File: src/rtl/keypad_scanner_if.sv
// Keypad matrix connection: row sense lines in, column drive and decoded key status out.
interface keypad_scanner_if;
  logic [3:0] row;
  logic [3:0] col;
  logic [3:0] key_code;
  logic       key_valid;
  logic       key_held;

  modport master (
    output row,
    input  col,
    input  key_code,
    input  key_valid,
    input  key_held
  );

  modport slave (
    input  row,
    output col,
    output key_code,
    output key_valid,
    output key_held
  );
endinterface

File: src/rtl/keypad_scanner.sv
// 4x4 keypad scanner: walks one active-low column per scan tick, debounces
// the first key seen in that column, reports it once and waits for release.
module keypad_scanner #(
  parameter int SCAN_DIV       = 49999,
  parameter int DEBOUNCE_TICKS = 4
) (
  input  logic            clkin,
  input  logic            reset,
  keypad_scanner_if.slave kp
);

  localparam int TW = (SCAN_DIV > 0) ? $clog2(SCAN_DIV + 1) : 1;
  // Counter must reach DEBOUNCE_TICKS and its increment must not wrap.
  localparam int DW = $clog2(DEBOUNCE_TICKS + 2);

  typedef enum logic [1:0] {
    SCAN     = 2'd0,
    DEBOUNCE = 2'd1,
    HELD     = 2'd2,
    RELEASE  = 2'd3
  } state_t;

  state_t          state_q, state_d;
  logic [TW-1:0]   tick_cnt_q, tick_cnt_d;
  logic [3:0]      row_meta_q, row_meta_d;
  logic [3:0]      row_sync_q, row_sync_d;
  logic [1:0]      col_idx_q, col_idx_d;
  logic [1:0]      row_idx_q, row_idx_d;
  logic [DW-1:0]   deb_cnt_q, deb_cnt_d;
  logic [3:0]      key_code_q, key_code_d;
  logic            key_valid_q, key_valid_d;
  logic            key_held_q, key_held_d;
  logic [3:0]      col_q, col_d;

  logic            tick_s;
  logic            row_down_s;
  logic [DW-1:0]   deb_inc_s;
  logic            deb_done_s;

  // Lowest-index active-low row bit; simultaneous presses resolve to the lowest row.
  function automatic logic [1:0] lowest_low(input logic [3:0] r);
    logic [1:0] idx;
    if (r[0] == 1'b0) begin
      idx = 2'd0;
    end else if (r[1] == 1'b0) begin
      idx = 2'd1;
    end else if (r[2] == 1'b0) begin
      idx = 2'd2;
    end else begin
      idx = 2'd3;
    end
    return idx;
  endfunction

  assign tick_s     = (tick_cnt_q == TW'(SCAN_DIV));
  assign row_down_s = (row_sync_q[row_idx_q] == 1'b0);
  assign deb_inc_s  = deb_cnt_q + DW'(1);
  assign deb_done_s = (deb_inc_s >= DW'(DEBOUNCE_TICKS));

  // Scan tick divider and two-stage row synchronizer.
  always_comb begin
    if (tick_s) begin
      tick_cnt_d = '0;
    end else begin
      tick_cnt_d = tick_cnt_q + TW'(1);
    end
    row_meta_d = kp.row;
    row_sync_d = row_meta_q;
  end

  // Scan/debounce FSM next state; everything but the key_valid clear moves on ticks only.
  always_comb begin
    state_d     = state_q;
    col_idx_d   = col_idx_q;
    row_idx_d   = row_idx_q;
    deb_cnt_d   = deb_cnt_q;
    key_code_d  = key_code_q;
    key_valid_d = 1'b0;
    if (tick_s) begin
      case (state_q)
        SCAN: begin
          if (row_sync_q == 4'b1111) begin
            col_idx_d = col_idx_q + 2'd1;
          end else begin
            row_idx_d = lowest_low(row_sync_q);
            deb_cnt_d = DW'(1);
            state_d   = DEBOUNCE;
          end
        end
        DEBOUNCE: begin
          if (row_down_s) begin
            deb_cnt_d = deb_inc_s;
            if (deb_done_s) begin
              state_d     = HELD;
              key_code_d  = {row_idx_q, col_idx_q};
              key_valid_d = 1'b1;
            end else begin
              state_d = DEBOUNCE;
            end
          end else begin
            // Bounce: drop the candidate and move on to the next column.
            deb_cnt_d = '0;
            col_idx_d = col_idx_q + 2'd1;
            state_d   = SCAN;
          end
        end
        HELD: begin
          if (row_down_s) begin
            state_d = HELD;
          end else begin
            deb_cnt_d = DW'(1);
            state_d   = RELEASE;
          end
        end
        RELEASE: begin
          if (row_down_s) begin
            // Key came back before release was confirmed: no new report.
            deb_cnt_d = '0;
            state_d   = HELD;
          end else begin
            deb_cnt_d = deb_inc_s;
            if (deb_done_s) begin
              deb_cnt_d = '0;
              col_idx_d = col_idx_q + 2'd1;
              state_d   = SCAN;
            end else begin
              state_d = RELEASE;
            end
          end
        end
        default: begin
          state_d = SCAN;
        end
      endcase
    end else begin
      state_d = state_q;
    end
    key_held_d = (state_d == HELD) || (state_d == RELEASE);
    col_d      = ~(4'b0001 << col_idx_d);
  end

  // State and output registers with asynchronous reset to the idle scan of column 0.
  always_ff @(posedge clkin or posedge reset) begin
    if (reset) begin
      state_q     <= SCAN;
      tick_cnt_q  <= '0;
      row_meta_q  <= 4'b1111;
      row_sync_q  <= 4'b1111;
      col_idx_q   <= 2'd0;
      row_idx_q   <= 2'd0;
      deb_cnt_q   <= '0;
      key_code_q  <= 4'd0;
      key_valid_q <= 1'b0;
      key_held_q  <= 1'b0;
      col_q       <= 4'b1110;
    end else begin
      state_q     <= state_d;
      tick_cnt_q  <= tick_cnt_d;
      row_meta_q  <= row_meta_d;
      row_sync_q  <= row_sync_d;
      col_idx_q   <= col_idx_d;
      row_idx_q   <= row_idx_d;
      deb_cnt_q   <= deb_cnt_d;
      key_code_q  <= key_code_d;
      key_valid_q <= key_valid_d;
      key_held_q  <= key_held_d;
      col_q       <= col_d;
    end
  end

  assign kp.col       = col_q;
  assign kp.key_code  = key_code_q;
  assign kp.key_valid = key_valid_q;
  assign kp.key_held  = key_held_q;

endmodule
File: src/flat_wrapper.sv
// flat-port wrapper written by rule: the top's interface ports become plain ports
module keypad_scanner_flat 
#(
  parameter int SCAN_DIV       = 49999,
  parameter int DEBOUNCE_TICKS = 4
)
  (clkin, reset, kp_row, kp_col, kp_key_code, kp_key_valid, kp_key_held);
  keypad_scanner_if kp_i ();
  input  logic clkin;
  input  logic reset;
  input wire logic [$bits(kp_i.row)-1:0] kp_row;
  output wire logic [$bits(kp_i.col)-1:0] kp_col;
  output wire logic [$bits(kp_i.key_code)-1:0] kp_key_code;
  output wire logic [$bits(kp_i.key_valid)-1:0] kp_key_valid;
  output wire logic [$bits(kp_i.key_held)-1:0] kp_key_held;
  assign kp_i.row = kp_row;
  assign kp_col = kp_i.col;
  assign kp_key_code = kp_i.key_code;
  assign kp_key_valid = kp_i.key_valid;
  assign kp_key_held = kp_i.key_held;
  keypad_scanner #(.SCAN_DIV(SCAN_DIV), .DEBOUNCE_TICKS(DEBOUNCE_TICKS)) u_core (.clkin(clkin), .reset(reset), .kp(kp_i));
endmodule
File: config.mk
export PLATFORM = ihp-sg13g2
export DESIGN_NAME = keypad_scanner_flat
export DESIGN_NICKNAME = d
export VERILOG_FILES = /design/src/rtl/keypad_scanner_if.sv /design/src/rtl/keypad_scanner.sv /design/src/flat_wrapper.sv
export SDC_FILE = /design/constraint.sdc
export NUM_CORES = 1
export LEC_CHECK = 0
export ABC_AREA = 1
export BUFFER_PORTS_ARGS = -buffer_cell sg13g2_buf_1
export CELL_PAD_IN_SITES_DETAIL_PLACEMENT = 0
export CELL_PAD_IN_SITES_GLOBAL_PLACEMENT = 1
export CORE_AREA = 30 30 118 121
export CTS_CLUSTER_DIAMETER = 50
export DETAILED_ROUTE_END_ITERATION = 12
export DIE_AREA = 0 0 148 151
export PLACE_DENSITY_LB_ADDON = 0.1
export SYNTH_ARGS = -nofsm -noshare
export SYNTH_HDL_FRONTEND = slang
export SYNTH_SLANG_ARGS = --single-unit
File: constraint.sdc
create_clock -name clkin -period 2.74 [get_ports clkin]
set_clock_uncertainty 0.05 [all_clocks]
set_input_delay 0.274 -clock clkin [delete_from_list [all_inputs] [get_ports clkin]]
set_output_delay 0.274 -clock clkin [all_outputs]
set_load 0.01 [all_outputs]
Yosys cells after proc, flatten, opt, wreduce, memory -nomap -nowiden
Index checks and enable logic that the tools add are counted.
{"block": "totals", "reg_bits": 43, "in_bits": 6, "output_inout_bits": 10, "word_cells": 64}
{"block": "op_classes", "add_sub_neg": 3, "magnitude_cmp": 2, "n_eq_ne": 9, "shifts": 1, "muxes": 30, "bitwise_logic": 3, "n_reduce_logical": 5}
{"op": "$mux 2", "n": 13}
{"op": "$add 16x1->16 const B", "n": 1}
{"op": "$eq 16x16->1 const B", "n": 1}
{"op": "$mux 16", "n": 1}
{"op": "$mux 3", "n": 5}
{"op": "$pmux 3 s4", "n": 1}
{"op": "$eq 2x2->1 const B", "n": 4}
{"op": "$pmux 2 s4", "n": 1}
{"op": "$mux 1", "n": 7}
{"op": "$pmux 2 s3", "n": 1}
{"op": "$reduce_and 3->1", "n": 2}
{"op": "$eq 4x4->1 const B", "n": 1}
{"op": "$not 4->4", "n": 1}
{"op": "$reduce_and 4->1", "n": 1}
{"op": "$shl 1x2->4 const A", "n": 1}
{"op": "$add 3x1->3 const B", "n": 1}
{"op": "$ge 3x3->1 const B", "n": 1}
{"op": "$lt 2x3->1 const B", "n": 1}
{"op": "$add 2x1->2 const B", "n": 1}
{"op": "$bmux 1 s2", "n": 1}
{"op": "$eq 2x1->1 const B", "n": 1}
{"op": "$logic_not 2->1", "n": 1}
{"op": "$ne 2x1->1 const B", "n": 1}
{"op": "$ne 2x2->1 const B", "n": 1}
{"op": "2 further kinds", "n": 3}

Logic depth before layout (Yosys ltp)
Gate-level depths: netlist (run 1).
{"block": "logic_depth", "word_depth": 8, "ltp_mapped": 12, "mapped_depth_nobuf": 12}

Worst setup path before layout (run 1)
Ideal clock, no wire load.
{"block": "synth_timing", "path_kind": "register to register", "startpoint": "register u_core.tick_cnt_q[0]", "endpoint": "register u_core.tick_cnt_q[15]", "setup_ns": 0.119, "arrival_ns": 1.254, "required_time_ns": 2.571, "path_slack_ns": 1.317, "path_stages_with_launch": 10, "path_buffers": 0, "synth_period_minus_slack_ns": 1.423, "cell_sequence": "dfrbpq_1 -> nand2_2 -> nor3_2 -> nand4_1 -> nor3_2 -> nand3_1 -> nor3_2 -> nand2_2 -> nand2b_2 -> nor2b_2"}
{"block": "synth_via", "elab_chain_cells": 2, "elab_cells_between_ends": 3, "cone_classes": "1 x add/sub; 1 x eq/ne; 1 x mux"}
{"item": "start: declaration", "line_no": "keypad_scanner.sv:24", "text": "logic [TW-1:0] tick_cnt_q, tick_cnt_d;"}
{"item": "start signal: assignment", "line_no": "keypad_scanner.sv:158", "text": "tick_cnt_q <= tick_cnt_d;"}
{"item": "$add 16x1->16 or $eq 16x16->1 (tied branches)", "line_no": "keypad_scanner.sv:65, keypad_scanner.sv:55"}
{"item": "$mux 16 (*)", "line_no": "keypad_scanner.sv:62", "text": "if (tick_s) begin"}
{"item": "via u_core.tick_cnt_d[15]", "line_no": "keypad_scanner.sv:24"}
Mark *: on every way through the listed nets, which the timed path passes. The rest lies on a longest branch.
A chain may end at the register's enable or synchronous reset.

Worst setup path after layout (run 1)
Same ends and word-level chain as after synthesis.

==> flow_summary.ini, run 1 <==
[run_status]
run_status = complete, no violations

[clock_tree]
cts_resized = 0
postCtsSetupBuffers = 0
clk_latency_ns = 0.23
clockRootBuffer = buf_4
tritoncts = built
clk_pin_slew_ns = 0.04
numClockSinks = 42
clockBufferDepth = 2
cts_hold_buffers = 0
htree_levels = 3
numCtsBuffers = 9

[finish]
antennaDiodeCount = 0
nNetsFinal = 233
fillers = 471
area_growth_pct = 9.42
drive_above_1_share = 0.0736

[timing]
finalMaxSlewViolations = 0
rsz0062_at_grt = no
setup_tns_ns = 0
maxSlewHeadroom = 0.872
period_share = 0.616
drv_fanout = 0
setup_violations = 0
finalWorstSetupSlack_ns = 1.05
final_hold_viol_count = 0
worst_hold_slack_ns = 0.0947
finalCriticalPeriod_ns = 1.69
max_freq_mhz = 593
tightest_slew_ns = 0.322

[route]
drt_iter0_drc = 34
totalWireLength_mm = 4.93
ant_nets = 0
dr.pass1.iters = 4
via_per_inst = 5.69
vias = 1315
route.detailed.drc = 0
wl_per_cell_um = 21.4

[critical_path]
critPathSlowestCell = nand4_1
path_class = reg2reg
path_depth = 9
crit_family = simple AND/OR/NAND/NOR gates
r2r_end = u_core.tick_cnt_q[15]
ff2ff_path_depth = 9
reg2reg_from = u_core.tick_cnt_q[0]
critPathCaptureType = flop
cp_max_fo = 4
cp.arrival_ns = 1.75
crit_chain = nand2_2, nor3_2, nand4_1, nor3_2, nand3_1, nor3_2, nand2_2, nand2b_2, nor2b_2
endpoint = u_core.tick_cnt_q[15]
slowest_delay_ns = 0.27
crit_required_ns = 2.80
critPathBufInv = 0
startpoint = u_core.tick_cnt_q[0]
cp_common_cell = nor3_2
r2r_slack_ns = 1.05
critPathLaunchType = flop

[floorplanning]
start_util = 0.423
nWellTaps = 0
rows = 24
dieArea_um2 = 22300
core_area_um2 = 7930
ios = 16
die_h_um = 151
die_width_um = 148

[logic_synthesis]
ys_seq_area_frac = 0.614
mappedNetlistArea_um2 = 3350
synthesis.nets = 201
syn_avg_cell_area_um2 = 17.2
yosys.area.top_type_share = 0.614
ys_warn_count = 1
ys_ff_latch = 42
yosys.cell_types.count = 24
synth.largest_area_cell = dfrbpq_1
synth_area_leaders = dfrbpq_1 (61%), inv_1 (6.5%), nor2_1 (4.5%)
syn_inst = 195
yosys_most_used_dff = dfrbpq_1

[power]
peakVddDrop_mv = 4.92
power_w = 0.00111
power_density_nw_per_um2 = 302
p_leak_nw = 278

[global_routing]
grtUsageTotal = 0.0336
grt_max_degree = 9
antenna_found_initial = 0
grt_pass1_vias = 1399
grt-ovfl-total = 0
grt_pass1_wl_mm = 8.17

[placement]
place_hpwl_mm = 3.81
io_buffers = 15
dp_slack_ns = 1.08
place.gp.congestion = 0.510

[min_path]
hold_class = in2reg

[run]
max-cap-violations = 0
-- cell families after synthesis --
kind of cell    after synthesis  synth area share
flops                        42             0.614
buf+inv                      40            0.0650
mux                           1           0.00541
xor+xnor                      7            0.0303
compound gates               30            0.0855
simple gates                 75             0.200
-- metrics by stage --
| stage | instances | cell area (um^2) | util |
|---|---|---|---|
| 5_1_grt | 231 | 3670 | 0.463 |
| 3_5_place_dp | 216 | 3500 | 0.442 |
| 4_1_cts | 231 | 3670 | 0.463 |
| 3_3_place_gp | 216 | 3500 | 0.442 |
| 6_report | 231 | 3670 | 0.463 |
| 2_1_floorplan | 195 | 3350 | - |
-- layout by cell type (no fill, tap or decap), drive strengths merged --
| master | n |
|---|---|
| a21o | 2 |
| a21oi | 10 |
| a221oi | 1 |
| a22oi | 1 |
| and2 | 2 |
| buf | 30 |
| dfrbpq | 42 |
| inv | 46 |
| mux2 | 1 |
| nand2 | 21 |
| nand2b | 3 |
| nand3 | 7 |
| nand4 | 6 |
| nor2 | 21 |
| nor2b | 4 |
| nor3 | 8 |
| nor4 | 3 |
| o21ai | 16 |
| xnor2 | 5 |
| xor2 | 2 |
-- worst min path at each step --
stage          slack, ns            startpoint  cells past startpoint                    to
2_1_floorplan       0.13  u_core.row_meta_q[0]                      0  u_core.row_sync_q[0]
3_3_place_gp        0.14  u_core.row_meta_q[3]                      0  u_core.row_sync_q[3]
3_5_place_dp        0.14  u_core.row_meta_q[1]                      0  u_core.row_sync_q[1]
4_1_cts             0.08             kp_row[3]                      2  u_core.row_meta_q[3]
5_1_grt             0.07             kp_row[3]                      2  u_core.row_meta_q[3]
6_report            0.09             kp_row[2]                      2  u_core.row_meta_q[2]
-- cell type report --
cell class,instances,area [um^2],area share
flip-flops and latches,42,2060,0.561
multi-input cells,113,1080,0.293
inverters,40,218,0.0594
repair buffers,21,152,0.0416
clock buffers,9,131,0.0356
clock inverters,6,32.7,0.00891
-- report_power, final --
part | internal, W | switching, W | total (W)
Clock | 0.000127 | 0.000141 | 0.000268
Sequential | 0.000822 | 0.00000142 | 0.000824
Combinational | 0.00000393 | 0.0000106 | 0.0000145
-- Yosys cell counts (3+ instances only) --
cell      number
nor3_1         5
nor2_1        21
nand2_1       19
a21oi_1       10
xnor2_1        5
nand3_1        7
inv_1         40
nand4_1        6
nor2b_1        3
dfrbpq_1      42
o21ai_1       16
nor3_2         3
-- per-layer routing --
metal	wire length, um	vias to the layer above	track usage
Metal1	-	728	-
Metal2	2310	563	0.0766
Metal3	2490	20	0.0594
Metal4	94	4	0
Metal5	37	-	0
-- sequential cells by signal, summed over array words and instances, names as in the netlist --
| signal | cells |
|---|---|
| u_core.kp.key_held | 1 |
| u_core.kp.key_code | 4 |
| u_core.kp.key_valid | 1 |
| u_core.row_sync_q | 4 |
| u_core.state_q | 1 |
| u_core.row_idx_q | 2 |
| u_core.row_meta_q | 4 |
| u_core.col_idx_q | 2 |
| u_core.deb_cnt_q | 3 |
| u_core.kp.col | 4 |
| u_core.tick_cnt_q | 16 |
Note: power is estimated with default switching activity, not from simulation.
==> inputs of run 2 (changes only) <==
CORE_AREA = 30 30 121 124   (was 30 30 118 121)
DIE_AREA = 0 0 151 154   (was 0 0 148 151)
clock period = 1.45 ns   (was 2.74 ns; I/O delays follow)
==> flow_summary.ini, run 2 (synthesized netlist as in run 1, its figures left out) <==
[critical_path]
path_class = reg2reg
crit_chain = inv_1, nor3_2, nand4_1, nor3_2, nand3_1, nor3_2, nand2_2, nand2b_2, nor2b_2
cp.arrival_ns = 1.42
cp_common_cell = nor3_2
slowest_delay_ns = 0.20
critPathCaptureType = flop
critPathSlowestCell = dfrbpq_2
critPathLaunchType = flop
crit_required_ns = 1.51
cp_max_fo = 4

[floorplanning]
dieArea_um2 = 23300
die_h_um = 154
die_width_um = 151
ios = 16
nWellTaps = 0
start_util = 0.407
rows = 24
core_area_um2 = 8230

[clock_tree]
clk_latency_ns = 0.23
clockRootBuffer = buf_4
numClockSinks = 42
htree_levels = 3
tritoncts = built
numCtsBuffers = 9
clockBufferDepth = 2
clk_pin_slew_ns = 0.05

[route]
totalWireLength_mm = 5.33
drt_iter0_drc = 38
wl_per_cell_um = 21.1
via_per_inst = 5.59
route.detailed.drc = 0
ant_nets = 0
vias = 1408
dr.pass1.iters = 4

[global_routing]
grtUsageTotal = 0.0331
grt_pass1_vias = 1406
grt_pass1_wl_mm = 8.32
antenna_found_initial = 0
grt_max_degree = 9
grt-ovfl-total = 0

[finish]
final_common_cell = inv_1
nNetsFinal = 254
largest-register = u_core.tick_cnt_q
drive_above_1_share = 0.115
mostFrequentLayoutCells = inv_1 (44), dfrbpq_1 (39), buf_1 (34)
fillers = 510
largest_register_ffs = 16
antennaDiodeCount = 0
area_growth_pct = 15.9
stdcell_count = 252
final_util = 0.472

[timing]
drv_fanout = 0
setup_violations = 0
maxSlewHeadroom = 0.918
finalMaxSlewViolations = 0
finalWorstSetupSlack_ns = 0.0953
finalCriticalPeriod_ns = 1.35
rsz0062_at_grt = yes
period_share = 0.934
final_hold_viol_count = 0
max_freq_mhz = 738
worst_hold_slack_ns = 0.142
tightest_slew_ns = 0.204

[placement]
dp.cells = 226
place.gp.congestion = 0.500
dp_slack_ns = 0.0405
place_hpwl_mm = 4.09
io_buffers = 15

[power]
p_leak_nw = 284
peakVddDrop_mv = 10.1
p_int_w = 0.00181
swShare = 0.136
netSwitchingPower_w = 0.000285
power_density_nw_per_um2 = 540
clock_power_share = 0.239
power_w = 0.00210
pwr-share-seq = 0.743
combinationalPowerShare = 0.017

[min_path]
hold_class = reg2reg

[run_status]
run_status = complete, no violations

[run]
max-cap-violations = 0
-- run 2: cell types whose count changed in the layout (fill, tap and decap cells not counted), sizes merged --
cell         delta
buf            +17
dlygate4sd3     +4
-- run 2: final timing paths --
path / end / startpoint / depth (start not counted) / slack, ns
hold reg to reg: u_core.row_sync_q[2] / u_core.row_meta_q[2] / 0 / 0.14
setup / recovery: u_core.tick_cnt_q[15] / u_core.tick_cnt_q[2] / 9 / 0.1
min in group asynchronous: u_core.col_idx_q[0] / reset / 2 / 0.17
hold / removal: u_core.row_sync_q[2] / u_core.row_meta_q[2] / 0 / 0.14
max in group asynchronous: u_core.kp.key_code[3] / reset / 4 / 0.80
setup reg to reg: u_core.tick_cnt_q[15] / u_core.tick_cnt_q[2] / 9 / 0.1
-- run 2: per-layer routing --
layer	GRT usage	vias to the layer above	routed length (um)	part of all wire
Metal4	0	0	38	0.0071
Metal1	-	769	-	-
Metal5	0	-	0	0
Metal3	0.0625	16	2650	0.50
Metal2	0.0704	623	2640	0.50
-- run 2: stage by stage --
step,cell area [um^2],TNS (ns)
floorplan,3350,0
global placement,3580,0
detailed placement,3580,0
CTS,3810,0
global route,3880,-0.00439
finish,3880,0
-- run 2: power by group through the flow --
stage / logic [W] / registers, W / clock network (W)
floorplan: 0.0000169 / 0.00158 / 0
global placement: 0.0000297 / 0.00158 / 0
detailed placement: 0.0000305 / 0.00158 / 0
CTS: 0.0000370 / 0.00156 / 0.000523
global route: 0.0000405 / 0.00156 / 0.000562
finish: 0.0000365 / 0.00156 / 0.000502
-- run 2: cell type report --
cell class	count	area, um^2	area share
clock buffer	9	131	0.0336
clock inverter	6	32.7	0.00841
inverter	40	221	0.0570
multi-input combinational	113	1090	0.280
sequential	42	2060	0.531
timing repair buffer	42	348	0.0897
-- run 2: worst max-delay path, delay by kind of cell, from the launching register on --
| family | cells | cell delay, ns |
|---|---|---|
| DFF | 1 | 0.20 |
| buffers and inverters | 1 | 0.05 |
| and+or+nand+nor | 8 | 0.95 |
-- run 2: what timing repair did --
item                       in CTS  in global routing
hold endpoints to repair        4                  0
resized for setup               0                  9
hold buffers                    4                  0
setup buffers                   0                  7
setup endpoints to repair       0                 11
==> inputs of run 3 (changes only) <==
CORE_AREA = 30 30 120 123   (was 30 30 121 124)
CTS_BUF_LIST = sg13g2_buf_8   (was default)
DIE_AREA = 0 0 150 153   (was 0 0 151 154)
==> flow_summary.ini, run 3 (synthesized netlist as in run 1, its figures left out) <==
[timing]
finalCriticalPeriod_ns = 1.43
tightest_slew_ns = 0.223
drv_fanout = 0
finalMaxSlewViolations = 0
max_freq_mhz = 698
setup_violations = 0
setup_tns_ns = 0
worst_hold_slack_ns = 0.0257
rsz0062_at_grt = yes
maxSlewHeadroom = 0.911
final_hold_viol_count = 0
period_share = 0.988

[floorplanning]
core_area_um2 = 8140
rows = 24
ios = 16
start_util = 0.412
die_width_um = 150
dieArea_um2 = 23000
nWellTaps = 0
die_h_um = 153

[route]
wl_metal3_mm = 2.66
totalWireLength_mm = 5.28
wl_metal2_mm = 2.53
route.detailed.drc = 0
vias = 1426
drt_iter0_drc = 46
wl_metal4_um = 91
ant_nets = 0
via_per_inst = 5.73
wl_per_cell_um = 21.2
dr.pass1.iters = 4

[critical_path]
critPathSlowestCell = nand4_1
crit_chain = nand2_2, nor3_2, nand4_1, nor3_2, nand3_1, nor3_2, nand2_2, nand2b_2, nor2b_2
crit_family = simple AND/OR/NAND/NOR gates
critPathBufInv = 0
slowest_delay_ns = 0.20
reg2reg_from = u_core.tick_cnt_q[0]
cp_max_fo = 4
cp.arrival_ns = 1.44
path_class = reg2reg
critPathCaptureType = flop
ff2ff_path_depth = 9
r2r_slack_ns = 0.02
crit_required_ns = 1.45
critPathLaunchType = flop
cp_common_cell = nor3_2
r2r_end = u_core.tick_cnt_q[15]

[finish]
antennaDiodeCount = 0
register_area_um2 = 2060
largest-register = u_core.tick_cnt_q
multiInputGateArea_um2 = 1080
nNetsFinal = 251
final_common_cell = inv_1
final_area_um2 = 3900
fillers = 497
largest_register_ffs = 16
drive_above_1_share = 0.108
area_growth_pct = 16.4
mostFrequentLayoutCells = inv_1 (44), dfrbpq_1 (40), buf_1 (34)

[run]
max-cap-violations = 0

[clock_tree]
clk_pin_slew_ns = 0.03
htree_levels = 3
numCtsBuffers = 9
numClockSinks = 42
clockBufferDepth = 2
clockRootBuffer = buf_8
cts_hold_buffers = 0
clk_latency_ns = 0.17
tritoncts = built

[min_path]
worstHoldStart = kp_row[3]
holdPathStages = 2
hold_class = in2reg
holdPathEnd = u_core.row_meta_q[3]

[global_routing]
grt_max_degree = 9
antenna_found_initial = 0
grt_pass1_vias = 1482
grt_pass1_wl_mm = 8.41
grt-ovfl-total = 0
grtUsageTotal = 0.0334

[placement]
io_buffers = 15
place_hpwl_mm = 4.03
place.gp.congestion = 0.494
post_dp_cell_area_um2 = 3580

[run_status]
run_status = complete, no violations

[power]
power_w = 0.00237
peakVddDrop_mv = 5.57
power_density_nw_per_um2 = 607
p_leak_nw = 279
-- run 3: how the worst max path moves through the flow --
stage,from,to,slack [ns],depth (start not counted)
after floorplan,u_core.tick_cnt_q[0],u_core.tick_cnt_q[15],0.03,9
after global placement,u_core.row_idx_q[0],u_core.kp.key_code[1],0.05,11
after detailed placement,u_core.row_idx_q[0],u_core.kp.key_code[3],0.03,11
after CTS,u_core.row_idx_q[0],u_core.kp.key_code[3],0.01,11
after global routing,u_core.tick_cnt_q[0],u_core.tick_cnt_q[15],-0.12,9
final,u_core.tick_cnt_q[0],u_core.tick_cnt_q[15],0.02,9
-- run 3: layout make-up --
cell class	count	area share
Sequential cell	42	0.529
Multi-Input combinational cell	113	0.277
Timing Repair Buffer	39	0.0749
Inverter	40	0.0568
Clock buffer	9	0.0544
Clock inverter	6	0.00838
-- run 3: metrics by stage --
stage	instances	utilization	worst slack, ns
finish	249	0.479	0.0179
global route	249	0.479	-0.120
CTS	241	0.470	0.0120
detailed placement	226	0.440	0.0253
global placement	226	0.440	0.0503
floorplan	195	-	0.0270
-- run 3: routing by layer --
layer | global-route usage | share of wire
Metal4 | 0 | 0.017
Metal3 | 0.0601 | 0.50
Metal5 | 0 | 0
Metal2 | 0.0745 | 0.48
-- run 3: power by group --
group | internal (W) | total (W) | switching, W
logic | 0.00000895 | 0.0000302 | 0.0000212
registers | 0.00156 | 0.00156 | 0.00000250
clock network | 0.000468 | 0.000772 | 0.000304
total | 0.00204 | 0.00237 | 0.000327
-- run 3: repair_timing --
action | CTS | global route
setup buffers | 0 | 8
setup endpoints to repair | 0 | 11
resized for setup | 0 | 8
